[config.mk]
export PLATFORM = asap7
export DESIGN_NAME = level_rebuilder
export DESIGN_NICKNAME = d
export VERILOG_FILES = /design/src/rtl/level_rebuilder.sv
export SDC_FILE = /design/constraint.sdc
export NUM_CORES = 1
export LEC_CHECK = 0
export ABC_AREA = 0
export ABC_CLOCK_PERIOD_IN_PS = 340
export BUFFER_PORTS_ARGS = -buffer_cell BUFx2_ASAP7_75t_R
export CAP_MARGIN = 20
export CORE_MARGIN = 1
export CORE_UTILIZATION = 40
export CORNER = TC
export DETAILED_ROUTE_END_ITERATION = 10
export PLACE_DENSITY = 0.67
export REMOVE_ABC_BUFFERS = 1
export SLEW_MARGIN = 20
export SYNTH_ARGS = -nofsm -noshare
export SYNTH_HDL_FRONTEND = slang
export SYNTH_SLANG_ARGS = --single-unit
[constraint.sdc]
# times in ps, capacitances in fF
create_clock -name clk -period 340 [get_ports clk]
set_input_delay 0 -clock clk [delete_from_list [all_inputs] [get_ports clk]]
set_output_delay 0 -clock clk [all_outputs]
set_load 1 [all_outputs]
[src/rtl/level_rebuilder.sv]
// Rebuilds a level from one-cycle rise/fall request pulses, enforcing a minimum hold
// time between changes and queueing up to DEPTH pending transitions.
// Optional glitch counter: define LEVEL_REBUILDER_GLITCH_CNT_EN.
module level_rebuilder #(
  parameter int unsigned MIN_HOLD = 4,
  parameter int unsigned DEPTH    = 4
) (
  input  logic       clk,
  input  logic       rst,
  input  logic       pulse_in_p,
  input  logic       pulse_in_n,
  input  logic       ovf_clr,
  output logic       sig_out,
  output logic       busy,
  output logic       overflow,
  output logic       glitch,
  output logic [7:0] glitch_cnt
);

  localparam int unsigned HOLD_W = 8;
  localparam int unsigned PEND_W = 4;
  localparam logic [HOLD_W-1:0] HOLD_LOAD = HOLD_W'(MIN_HOLD - 1);
  localparam logic [PEND_W-1:0] PEND_MAX  = PEND_W'(DEPTH);

  typedef enum logic {ST_IDLE, ST_HOLD} state_t;

  logic              r_sig;
  logic              r_busy;
  logic              r_ovf;
  logic              r_glitch;
  logic [HOLD_W-1:0] r_hold_cnt;
  logic [PEND_W-1:0] r_pending;

  state_t            w_state;
  logic              w_glitch_ev;
  logic              w_proj;
  logic              w_req_valid;
  logic              w_sig_nxt;
  logic              w_busy_nxt;
  logic              w_ovf_nxt;
  logic              w_drop;
  logic [HOLD_W-1:0] w_hold_nxt;
  logic [PEND_W-1:0] w_pend_nxt;

  // Queued transitions always alternate, so the projected level is set by pending parity.
  assign w_state     = (r_hold_cnt != '0) ? ST_HOLD : ST_IDLE;
  assign w_glitch_ev = pulse_in_p & pulse_in_n;
  assign w_proj      = r_sig ^ r_pending[0];
  assign w_req_valid = (pulse_in_p & ~pulse_in_n & ~w_proj) |
                       (pulse_in_n & ~pulse_in_p &  w_proj);

  always_comb begin
    w_sig_nxt  = r_sig;
    w_hold_nxt = r_hold_cnt;
    w_pend_nxt = r_pending;
    w_drop     = 1'b0;
    unique case (w_state)
      ST_IDLE: begin
        if (r_pending != '0) begin
          w_sig_nxt  = ~r_sig;
          w_hold_nxt = HOLD_LOAD;
          if (!w_req_valid) w_pend_nxt = r_pending - PEND_W'(1);
        end else if (w_req_valid) begin
          w_sig_nxt  = ~r_sig;
          w_hold_nxt = HOLD_LOAD;
        end
      end
      ST_HOLD: begin
        w_hold_nxt = r_hold_cnt - HOLD_W'(1);
        if (w_req_valid) begin
          if (r_pending == PEND_MAX) w_drop = 1'b1;
          else                       w_pend_nxt = r_pending + PEND_W'(1);
        end
      end
    endcase
    w_ovf_nxt  = (r_ovf & ~ovf_clr) | w_drop;
    w_busy_nxt = (w_hold_nxt != '0) | (w_pend_nxt != '0);
  end

  always_ff @(posedge clk) begin
    if (rst) begin
      r_sig      <= 1'b0;
      r_busy     <= 1'b0;
      r_ovf      <= 1'b0;
      r_glitch   <= 1'b0;
      r_hold_cnt <= '0;
      r_pending  <= '0;
    end else begin
      r_sig      <= w_sig_nxt;
      r_busy     <= w_busy_nxt;
      r_ovf      <= w_ovf_nxt;
      r_glitch   <= w_glitch_ev;
      r_hold_cnt <= w_hold_nxt;
      r_pending  <= w_pend_nxt;
    end
  end

  assign sig_out  = r_sig;
  assign busy     = r_busy;
  assign overflow = r_ovf;
  assign glitch   = r_glitch;

`ifdef LEVEL_REBUILDER_GLITCH_CNT_EN
  logic [7:0] r_glitch_cnt;

  // Saturating count of simultaneous p/n requests; only reset clears it.
  always_ff @(posedge clk) begin
    if (rst)                                      r_glitch_cnt <= '0;
    else if (w_glitch_ev && (r_glitch_cnt != '1)) r_glitch_cnt <= r_glitch_cnt + 8'(1);
  end

  assign glitch_cnt = r_glitch_cnt;
`else
  assign glitch_cnt = '0;
`endif

endmodule

==> results.sh, run 1 <==
export IMPL_drt_drc_violations_left=0
export IMPL_final_fill_count=190
export IMPL_cts_htree_levels=1
export IMPL_numCtsBuffers=3
export IMPL_detail_route_vias_per_cell=5.88
export IMPL_mappedNetlistArea_sq_um=14.8
export IMPL_grt_setup_unrepaired="false"
export IMPL_crit_required_ps=380
export IMPL_route_vias_total=1081
export IMPL_detailedPlace_worstSlack_ps=45.8
export IMPL_final_hold_violation_count=0
export IMPL_cp_slowest_stage_delay_ps=86
export IMPL_fin_total_pwr_uw=295
export IMPL_outcome="completed"
export IMPL_grt_pass1_vias=1038
export IMPL_clockBufferDepth=2
export IMPL_grt_m2_usage_pct=10.9
export IMPL_global_route_usage_total_pct=5.01
export IMPL_postRouteWirelength_um=243
export IMPL_final_min_clock_period_ps=300
export IMPL_yosys_cell_types_count=33
export IMPL_global_route_usage_m4_pct=1.62
export IMPL_remaining_number_of_nets_flagged_by_the_antenna_check_after_routing=0
export IMPL_rows=22
export IMPL_total_congestion_overflow=0
export IMPL_worst_ep_arrival_time_ps=340
export IMPL_area_of_the_placeable_core_sq_um=35.9
export IMPL_floorplan_initialDensity_pct=41.3
export IMPL_detailed_place_hpwl_um=190
export IMPL_post_cts_setup_buffers=0
export IMPL_grt_first_pass_wirelength_um=432
export IMPL_crit_path_cell_trace="XOR2x1, OR3x2, AO21x1, OR5x1, AO31x2, OA31x2"
export IMPL_die_width_um=8.09
export IMPL_detailedRoute_firstIterationViolations=11
export IMPL_cts_repair_resized=0
export IMPL_worst_r2r_path_depth=6
export IMPL_grt_m3_usage_pct=9.80
export IMPL_fmax_mhz=3330
export IMPL_synthToLayoutAreaGrowth_pct=15.2
export IMPL_setup_worst_path_start_class="register"
export IMPL_synth_seq_cells=16
export IMPL_io_pins=17
export IMPL_min_path_cells=4
export IMPL_critPathSlowestCell="DFFHQNx1"
export IMPL_setup_violations_final=0
export IMPL_final_setup_worst_slack_ps=39.7
export IMPL_grt_max_degree=12
export IMPL_clock_root_buffer="BUFx2"
export IMPL_max_vdd_ir_drop_mv=3.79
export IMPL_stdcell_count=184
export IMPL_synth_flop_cell="DFFHQNx1"
export IMPL_fin_worst_skew_ps=3.25
export IMPL_die_h_um=8.09
export IMPL_hp_class="in -> reg"
export IMPL_max_cap_viol_count=0
export IMPL_finish_net_count=147
export IMPL_placedCellCount=173
export IMPL_asyncSetResetFlopFracSynth_pct=0
export IMPL_antenna_cells_inserted=0
export IMPL_cts_hold_buf=8
export IMPL_post_syn_area_per_cell_sq_um=0.121
export IMPL_final_sum_of_negative_setup_slack_ps=0
export IMPL_cts_tree="done"
export IMPL_post_route_period_util_pct=88.3
export IMPL_portBuffers=8
export IMPL_worst_slew_margin_rel_pct=74.7
export IMPL_gp_congestion=0.481
export IMPL_synth_seq_area_share_pct=31.5
export IMPL_die_area_sq_um=65.4
export IMPL_globalRoute_busiestLayer="M2"
export IMPL_leakage_uw=0.0141
export IMPL_power_density_cell_area_nw_per_um2=17300
export IMPL_timing_setup_critical_path_class="reg -> reg"
export IMPL_drtPass1Iterations=2
export IMPL_worstSkewPairLatency_ps=43
export IMPL_drive_gt1_share_pct=35.0
export IMPL_critPathMaxFanout=9
export IMPL_drv_slew=0
export IMPL_total_number_of_clock_tree_sinks=16
export IMPL_tightest_slew_ps=81.1
export IMPL_timing_critical_path_to_type="register"
export IMPL_worst_setup_hold_path_clk_slew_ps=27
export IMPL_wl_per_cell_um=1.32
export IMPL_synth_yosys_warnings=1
export IMPL_postSynthCellCount=123
## cell families (layout without fill, tap and decap cells)
kind of cell	after synthesis	count (layout)	share of synthesized area, %
xor+xnor	5	5	5.60
buf+inv	29	39	11.0
compound gates	26	26	21.9
flops	16	16	31.5
other cells	1	8	0.295
simple gates	46	46	29.7
## worst paths after layout
path / start / to / slack (ps)
worst max-delay path: r_pending[0]$_SDFF_PP0_ / busy$_SDFF_PP0_ / 40
worst min-delay path: pulse_in_p / glitch$_SDFF_PP0_ / 9
worst max register to register: r_pending[0]$_SDFF_PP0_ / busy$_SDFF_PP0_ / 40
worst min register to register: r_hold_cnt[7]$_SDFF_PP0_ / r_hold_cnt[7]$_SDFF_PP0_ / 72
## per-stage QoR
stage / instance area (sq um) / hold WS (ps) / util, %
floorplan: 14.3 / -2.84 / -
global placement: 16.3 / 25.1 / 45.3
detailed placement: 16.3 / 25.6 / 45.3
CTS: 17.1 / 7.96 / 47.6
global route: 17.1 / 7.52 / 47.6
finish: 17.1 / 8.91 / 47.6
## placed cells by master (no fill, tap or decap)
master and instances:
AND2x2 7, AND2x4 1, AND3x1 11, AND4x1 2, AND4x2 2, AND5x1 2
AO211x2 1, AO21x1 5, AO31x2 1, AO32x1 3, AOI21x1 2, AOI221x1 1
AOI22x1 1, BUFx2 19, BUFx3 1, DFFHQNx1 16, INVx1 19, NAND2x1 4
NAND2x2 1, NOR2x1 5, OA211x2 4, OA21x2 6, OA31x2 1, OAI21x1 1
OR3x1 5, OR3x2 2, OR4x1 2, OR5x1 2, TIELOx1 8, XNOR2x1 1
XNOR2x2 1, XOR2x1 1, XOR2x2 2
## critical path, delay by kind of cell, from the launching register on
kind | cells | cell delay (ps)
compound gates | 3 | 71
simple gates | 2 | 99
xor+xnor | 1 | 41
flops | 1 | 86
## metal layers
layer  share of wire [%]  wire length, um
M2                    40               98
M6                     0                0
M4                   6.6               16
M5                   3.7                9
M7                     0                0
M3                    49              118
## sequential cells by signal (all words and copies together) (netlist names)
| register | count |
|---|---|
| busy | 1 |
| glitch | 1 |
| overflow | 1 |
| r_hold_cnt | 8 |
| r_pending | 4 |
| sig_out | 1 |
## synth_stat cells (3+ instances only)
library cell / n / area, sq um
AND2x2: 7 / 0.612
AND3x1: 11 / 0.962
AO21x1: 5 / 0.437
AO32x1: 3 / 0.350
BUFx2: 9 / 0.656
DFFHQNx1: 16 / 4.67
INVx1: 19 / 0.831
NAND2x1: 4 / 0.350
NOR2x1: 5 / 0.437
OA211x2: 4 / 0.467
OA21x2: 6 / 0.612
OR3x1: 5 / 0.437
## final cells by class
| type | instances | area [sq um] | share of cell area [%] |
|---|---|---|---|
| Inverter | 19 | 0.831 | 4.86 |
| Sequential cell | 16 | 4.67 | 27.3 |
| Timing Repair Buffer | 17 | 1.25 | 7.34 |
| Tie cell | 8 | 0.350 | 2.05 |
| Clock buffer | 3 | 0.219 | 1.28 |
| Tap cell | 44 | 1.28 | 7.51 |
| Multi-Input combinational cell | 77 | 8.49 | 49.7 |
## power breakdown
| part | switching, uW | leakage [uW] | total, uW | internal (uW) |
|---|---|---|---|---|
| Sequential | 14.3 | 0.00355 | 91.1 | 76.8 |
| Combinational | 83.8 | 0.0103 | 178 | 94.6 |
| Clock | 16.5 | 0.000205 | 25.7 | 9.20 |
| Total | 115 | 0.0141 | 295 | 181 |
No activity file was read; power rests on OpenSTA's default activity.
==> inputs of run 2 (changes only) <==
--- a/config.mk
+++ b/config.mk
@@ -13,6 +13,7 @@
 export CORE_UTILIZATION = 40
 export CORNER = TC
 export DETAILED_ROUTE_END_ITERATION = 10
+export MAX_ROUTING_LAYER = M5
 export PLACE_DENSITY = 0.67
 export REMOVE_ABC_BUFFERS = 1
 export SLEW_MARGIN = 20
==> run 2 against run 1 <==
  * Global-route usage grew 1.6 points
  * Sequential power about the same
  * Combinational power hardly changed
  * Routed wire length fell by 0.82%
  * Worst hold slack improved by 0.29 ps
  * Maximum frequency fell by 0.73%
  * Clock skew about the same
  * Die area stayed put
  * Critical path type unchanged
  * Critical endpoint unchanged
==> results.sh, run 2 (synthesis gave the netlist of run 1 again) <==
export IMPL_outcome="completed"
export IMPL_gp_congestion=0.529
export IMPL_largest_reg_flops=8
export IMPL_detailedPlace_worstSlack_ps=45.2
export IMPL_final_hold_violation_count=0
export IMPL_final_fill_count=184
export IMPL_highest_layer="M5"
export IMPL_drv_slew=0
export IMPL_most_common_layout_cells="19 x INVx1, 19 x BUFx2, 16 x DFFHQNx1"
export IMPL_rows=22
export IMPL_worst_slew_margin_rel_pct=74.3
export IMPL_global_route_usage_total_pct=6.61
export IMPL_fin_worst_skew_ps=3.27
export IMPL_finish_net_count=147
export IMPL_tightest_slew_ps=82.2
export IMPL_portBuffers=8
export IMPL_worst_setup_hold_path_clk_slew_ps=27
export IMPL_synthToLayoutAreaGrowth_pct=15.2
export IMPL_wl_per_cell_um=1.31
export IMPL_power_frac_clock_pct=8.6
export IMPL_drive_gt1_share_pct=35.0
export IMPL_detailed_place_hpwl_um=189
export IMPL_numCtsBuffers=3
export IMPL_drt_drc_violations_left=0
export IMPL_timing_critical_path_to_type="register"
export IMPL_floorplan_initialDensity_pct=41.3
export IMPL_max_cap_viol_count=0
export IMPL_postRouteWirelength_um=241
export IMPL_remaining_number_of_nets_flagged_by_the_antenna_check_after_routing=0
export IMPL_final_sum_of_negative_setup_slack_ps=0
export IMPL_p_seq_share_pct=30.8
export IMPL_crit_required_ps=379
export IMPL_area_of_the_placeable_core_sq_um=35.9
export IMPL_seqCellArea_sq_um=4.67
export IMPL_timing_setup_critical_path_class="reg -> reg"
export IMPL_grt_first_pass_wirelength_um=441
export IMPL_grt_pass1_vias=1057
export IMPL_detail_route_vias_per_cell=5.70
export IMPL_cts_tree="done"
export IMPL_wl_m4_um=15
export IMPL_grt_setup_unrepaired="false"
export IMPL_comb_power_share_pct=60.6
export IMPL_netSwitchingFraction_pct=38.9
export IMPL_hp_class="in -> reg"
export IMPL_die_width_um=8.09
export IMPL_setup_violations_final=0
export IMPL_power_report_internal_total_uw=181
export IMPL_total_congestion_overflow=0
export IMPL_p_sw_uw=115
export IMPL_fmax_mhz=3310
export IMPL_multiInputGateArea_sq_um=8.49
export IMPL_cts_repair_resized=0
export IMPL_total_number_of_clock_tree_sinks=16
export IMPL_clock_root_buffer="BUFx2"
export IMPL_reg_largest_list="r_hold_cnt: 8 flops, r_pending: 4 flops"
export IMPL_grt_max_degree=12
export IMPL_cts_hold_buf=8
export IMPL_die_h_um=8.09
export IMPL_m3_wirelength_um=122
export IMPL_detailedRoute_firstIterationViolations=8
export IMPL_post_route_period_util_pct=89.0
export IMPL_worstSkewPairLatency_ps=43
export IMPL_cts_htree_levels=1
export IMPL_route_vias_total=1049
export IMPL_clockBufferDepth=2
export IMPL_final_setup_worst_slack_ps=37.5
export IMPL_io_pins=17
export IMPL_final_min_clock_period_ps=303
export IMPL_die_area_sq_um=65.4
export IMPL_power_density_cell_area_nw_per_um2=17300
export IMPL_wl_m2_um=97
export IMPL_leakage_uw=0.0141
export IMPL_worst_ep_arrival_time_ps=342
export IMPL_antenna_cells_inserted=0
export IMPL_utilization_pct=47.6
export IMPL_max_vdd_ir_drop_mv=3.67
export IMPL_critPathMaxFanout=9
export IMPL_drtPass1Iterations=3
export IMPL_registers_top_by_ff_count="r_hold_cnt"
export IMPL_post_cts_setup_buffers=0
export IMPL_setup_worst_path_start_class="register"
run 2: routing by layer:
metal	global-route usage, %	vias to the layer above
M4	1.50	12
M5	1.70	0
M2	11.5	547
M1	-	446
M7	-	-
M3	9.99	44
M6	-	0
run 2: layout make-up:
| class | instances | share of cell area (%) |
|---|---|---|
| tie | 8 | 2.05 |
| clock buffer | 3 | 1.28 |
| multi-input combinational | 77 | 49.7 |
| timing repair buffer | 17 | 7.34 |
| inverter | 19 | 4.86 |
| sequential | 16 | 27.3 |
| tap | 44 | 7.51 |
run 2: stage by stage:
step | cell area, sq um | hold slack (ps) | instances | power, uW
2_1_floorplan | 14.3 | -2.84 | 120 | 249
3_3_place_gp | 16.3 | 25.1 | 173 | 270
3_5_place_dp | 16.3 | 25.6 | 173 | 271
4_1_cts | 17.1 | 8.19 | 184 | 297
5_1_grt | 17.1 | 8.20 | 184 | 308
6_report | 17.1 | 9.20 | 184 | 295
run 2: power groups by stage:
stage / Clock, uW / Combinational, uW / Sequential (uW)
6_report: 25.3 / 179 / 91.1
5_1_grt: 27.6 / 188 / 92.3
4_1_cts: 26.2 / 179 / 91.0
3_5_place_dp: 0 / 177 / 93.7
3_3_place_gp: 0 / 176 / 93.5
2_1_floorplan: 0 / 155 / 94.0
run 2: worst paths after layout:
path / from / end / slack (ps) / depth (start not counted)
worst max-delay path: r_pending[0]$_SDFF_PP0_ / busy$_SDFF_PP0_ / 37 / 6
worst min-delay path: ovf_clr / overflow$_SDFF_PP0_ / 9 / 5
worst max register to register: r_pending[0]$_SDFF_PP0_ / busy$_SDFF_PP0_ / 37 / 6
worst min register to register: r_hold_cnt[7]$_SDFF_PP0_ / r_hold_cnt[7]$_SDFF_PP0_ / 72 / 2
run 2: worst max-delay path, stage by stage (launching register included):
cell      delay (ps)
DFFHQNx1          86
XOR2x1            41
OR3x2             45
AO21x1            26
OR5x1             54
AO31x2            22
OA31x2            23
==> inputs of run 3 (changes only) <==
--- a/config.mk
+++ b/config.mk
@@ -7,14 +7,14 @@
 export LEC_CHECK = 0
 export ABC_AREA = 0
 export ABC_CLOCK_PERIOD_IN_PS = 340
-export BUFFER_PORTS_ARGS = -buffer_cell BUFx2_ASAP7_75t_R
 export CAP_MARGIN = 20
 export CORE_MARGIN = 1
-export CORE_UTILIZATION = 40
+export CORE_UTILIZATION = 45
 export CORNER = TC
 export DETAILED_ROUTE_END_ITERATION = 10
+export DONT_BUFFER_PORTS = 1
 export MAX_ROUTING_LAYER = M5
-export PLACE_DENSITY = 0.67
+export PLACE_DENSITY = 0.68
 export REMOVE_ABC_BUFFERS = 1
 export SLEW_MARGIN = 20
 export SYNTH_ARGS = -nofsm -noshare
==> run 3 against run 2 <==
  * Final cell count shrank 3.3%
  * Worst setup slack gained 4.0 ps
  * Combinational power shrank 2%
  * Sequential share of layout area grew 0.35 points
  * Worst hold slack lost 7.8 ps
  * Routed wire length shrank 1.2%
  * Clock-buffer cell count grew 1
  * Clock skew grew 0.38 ps
  * Critical endpoint unchanged
  * Critical path type unchanged
  * Maximum frequency grew 1.4%
==> results.sh, run 3 (synthesis gave the netlist of run 1 again) <==
export IMPL_cts_htree_levels=1
export IMPL_power_frac_clock_pct=10.9
export IMPL_grt_first_pass_wirelength_um=399
export IMPL_grt_setup_unrepaired="false"
export IMPL_p_seq_share_pct=30.5
export IMPL_drive_gt1_share_pct=34.1
export IMPL_cp_slowest_stage_delay_ps=87
export IMPL_setup_violations_final=0
export IMPL_critPathSlowestCell="DFFHQNx1"
export IMPL_antenna_cells_inserted=0
export IMPL_max_vdd_ir_drop_mv=8.68
export IMPL_power_report_internal_total_uw=184
export IMPL_p_sw_uw=115
export IMPL_die_width_um=7.74
export IMPL_cts_repair_resized=0
export IMPL_most_common_layout_cells="19 x INVx1, 16 x DFFHQNx1, 16 x BUFx2"
export IMPL_rows=20
export IMPL_worst_ep_arrival_time_ps=343
export IMPL_worst_slew_margin_rel_pct=74.1
export IMPL_placedCellCount=161
export IMPL_detailed_place_hpwl_um=175
export IMPL_total_number_of_clock_tree_sinks=16
export IMPL_multiInputGateArea_sq_um=8.49
export IMPL_tightest_slew_ps=82.7
export IMPL_detailedRoute_firstIterationViolations=47
export IMPL_die_area_sq_um=59.9
export IMPL_remaining_number_of_nets_flagged_by_the_antenna_check_after_routing=0
export IMPL_final_fill_count=174
export IMPL_outcome="completed"
export IMPL_layout_cell_area_non_filler_sq_um=16.9
export IMPL_fmax_mhz=3350
export IMPL_global_route_usage_total_pct=6.68
export IMPL_drt_drc_violations_left=0
export IMPL_comb_power_share_pct=58.6
export IMPL_final_hold_violation_count=0
export IMPL_crit_required_ps=384
export IMPL_grt_max_degree=12
export IMPL_drv_slew=0
export IMPL_total_congestion_overflow=0
export IMPL_seqCellArea_sq_um=4.67
export IMPL_floorplan_initialDensity_pct=48.4
export IMPL_hp_class="in -> reg"
export IMPL_gp_congestion=0.550
export IMPL_reg_largest_list="r_hold_cnt: 8 flops, r_pending: 4 flops"
export IMPL_clockBufferDepth=2
export IMPL_area_of_the_placeable_core_sq_um=30.6
export IMPL_synthToLayoutAreaGrowth_pct=13.8
export IMPL_crit_path_cell_trace="XOR2x1, OR3x2, AO21x1, OR5x1, AO31x2, OA31x2"
export IMPL_detail_route_vias_per_cell=5.98
export IMPL_worst_setup_hold_path_clk_slew_ps=29
export IMPL_final_min_clock_period_ps=298
export IMPL_cts_tree="done"
export IMPL_max_cap_viol_count=0
export IMPL_timing_critical_path_to_type="register"
export IMPL_portBuffers=0
export IMPL_final_sum_of_negative_setup_slack_ps=0
export IMPL_cts_hold_buf=12
export IMPL_finalHoldWorstSlack_ps=1.39
export IMPL_fin_total_pwr_uw=299
export IMPL_setup_worst_path_start_class="register"
export IMPL_worstSkewPairLatency_ps=44
export IMPL_critPathBufInv=0
export IMPL_drtPass1Iterations=3
export IMPL_critPathMaxFanout=9
export IMPL_numCtsBuffers=3
export IMPL_mostFrequentLayoutCell="INVx1"
export IMPL_postRouteWirelength_um=238
export IMPL_placed_cell_areas_sq_um=15.6
export IMPL_registers_top_by_ff_count="r_hold_cnt"
export IMPL_stdcell_count=178
export IMPL_fin_worst_skew_ps=3.65
export IMPL_grt_pass1_vias=994
export IMPL_wl_per_cell_um=1.34
export IMPL_leakage_uw=0.0140
export IMPL_cpLargestDelayFamily="simple AND/OR/NAND/NOR gates"
export IMPL_netSwitchingFraction_pct=38.6
export IMPL_finish_net_count=144
export IMPL_post_cts_setup_buffers=0
export IMPL_io_pins=17
export IMPL_die_h_um=7.74
export IMPL_clock_root_buffer="BUFx2"
export IMPL_post_route_period_util_pct=87.8
export IMPL_route_vias_total=1064
export IMPL_largest_reg_flops=8
export IMPL_timing_setup_critical_path_class="reg -> reg"
export IMPL_power_density_cell_area_nw_per_um2=17700
==> run 3: power groups by stage <==
stage | combinational, uW | clock (uW) | sequential (uW)
global route | 183 | 34.6 | 92.0
CTS | 174 | 32.9 | 91.1
finish | 175 | 32.6 | 91.0
floorplan | 155 | 0 | 94.0
global placement | 171 | 0 | 93.9
detailed placement | 171 | 0 | 93.7
==> run 3: metal layers <==
metal | global-route usage (%) | part of all wire [%] | routed length [um]
M7 | - | 0 | 0
M6 | - | 0 | 0
M5 | 1.79 | 2.1 | 5
M4 | 1.96 | 11 | 25
M3 | 9.27 | 45 | 106
M2 | 12.2 | 42 | 100
==> run 3: per-stage QoR <==
stage,setup slack (ps),utilization (%)
finish,41.5,55.1
global route,37.1,55.1
CTS,42.9,54.9
detailed placement,45.0,50.9
global placement,48.2,50.9
floorplan,56.8,-
==> run 3: worst paths after layout <==
check	startpoint	end	slack [ps]	cells after the start
max	r_pending[0]$_SDFF_PP0_	busy$_SDFF_PP0_	42	6
max reg2reg	r_pending[0]$_SDFF_PP0_	busy$_SDFF_PP0_	42	6
min reg2reg	r_hold_cnt[7]$_SDFF_PP0_	r_hold_cnt[7]$_SDFF_PP0_	73	2
min	pulse_in_p	glitch$_SDFF_PP0_	1	4
==> run 3: cell type report <==
| class | count | share of cell area (%) |
|---|---|---|
| Multi-Input combinational cell | 77 | 50.3 |
| Timing Repair Buffer | 14 | 6.14 |
| Inverter | 19 | 4.93 |
| Clock buffer | 4 | 1.99 |
| Tie cell | 8 | 2.07 |
| Tap cell | 40 | 6.91 |
| Sequential cell | 16 | 27.7 |
==> run 3: tightest hold or removal path, stage by stage <==
cell	delay, ps
BUFx2	15
BUFx2	17
AND3x1	14
BUFx2	17
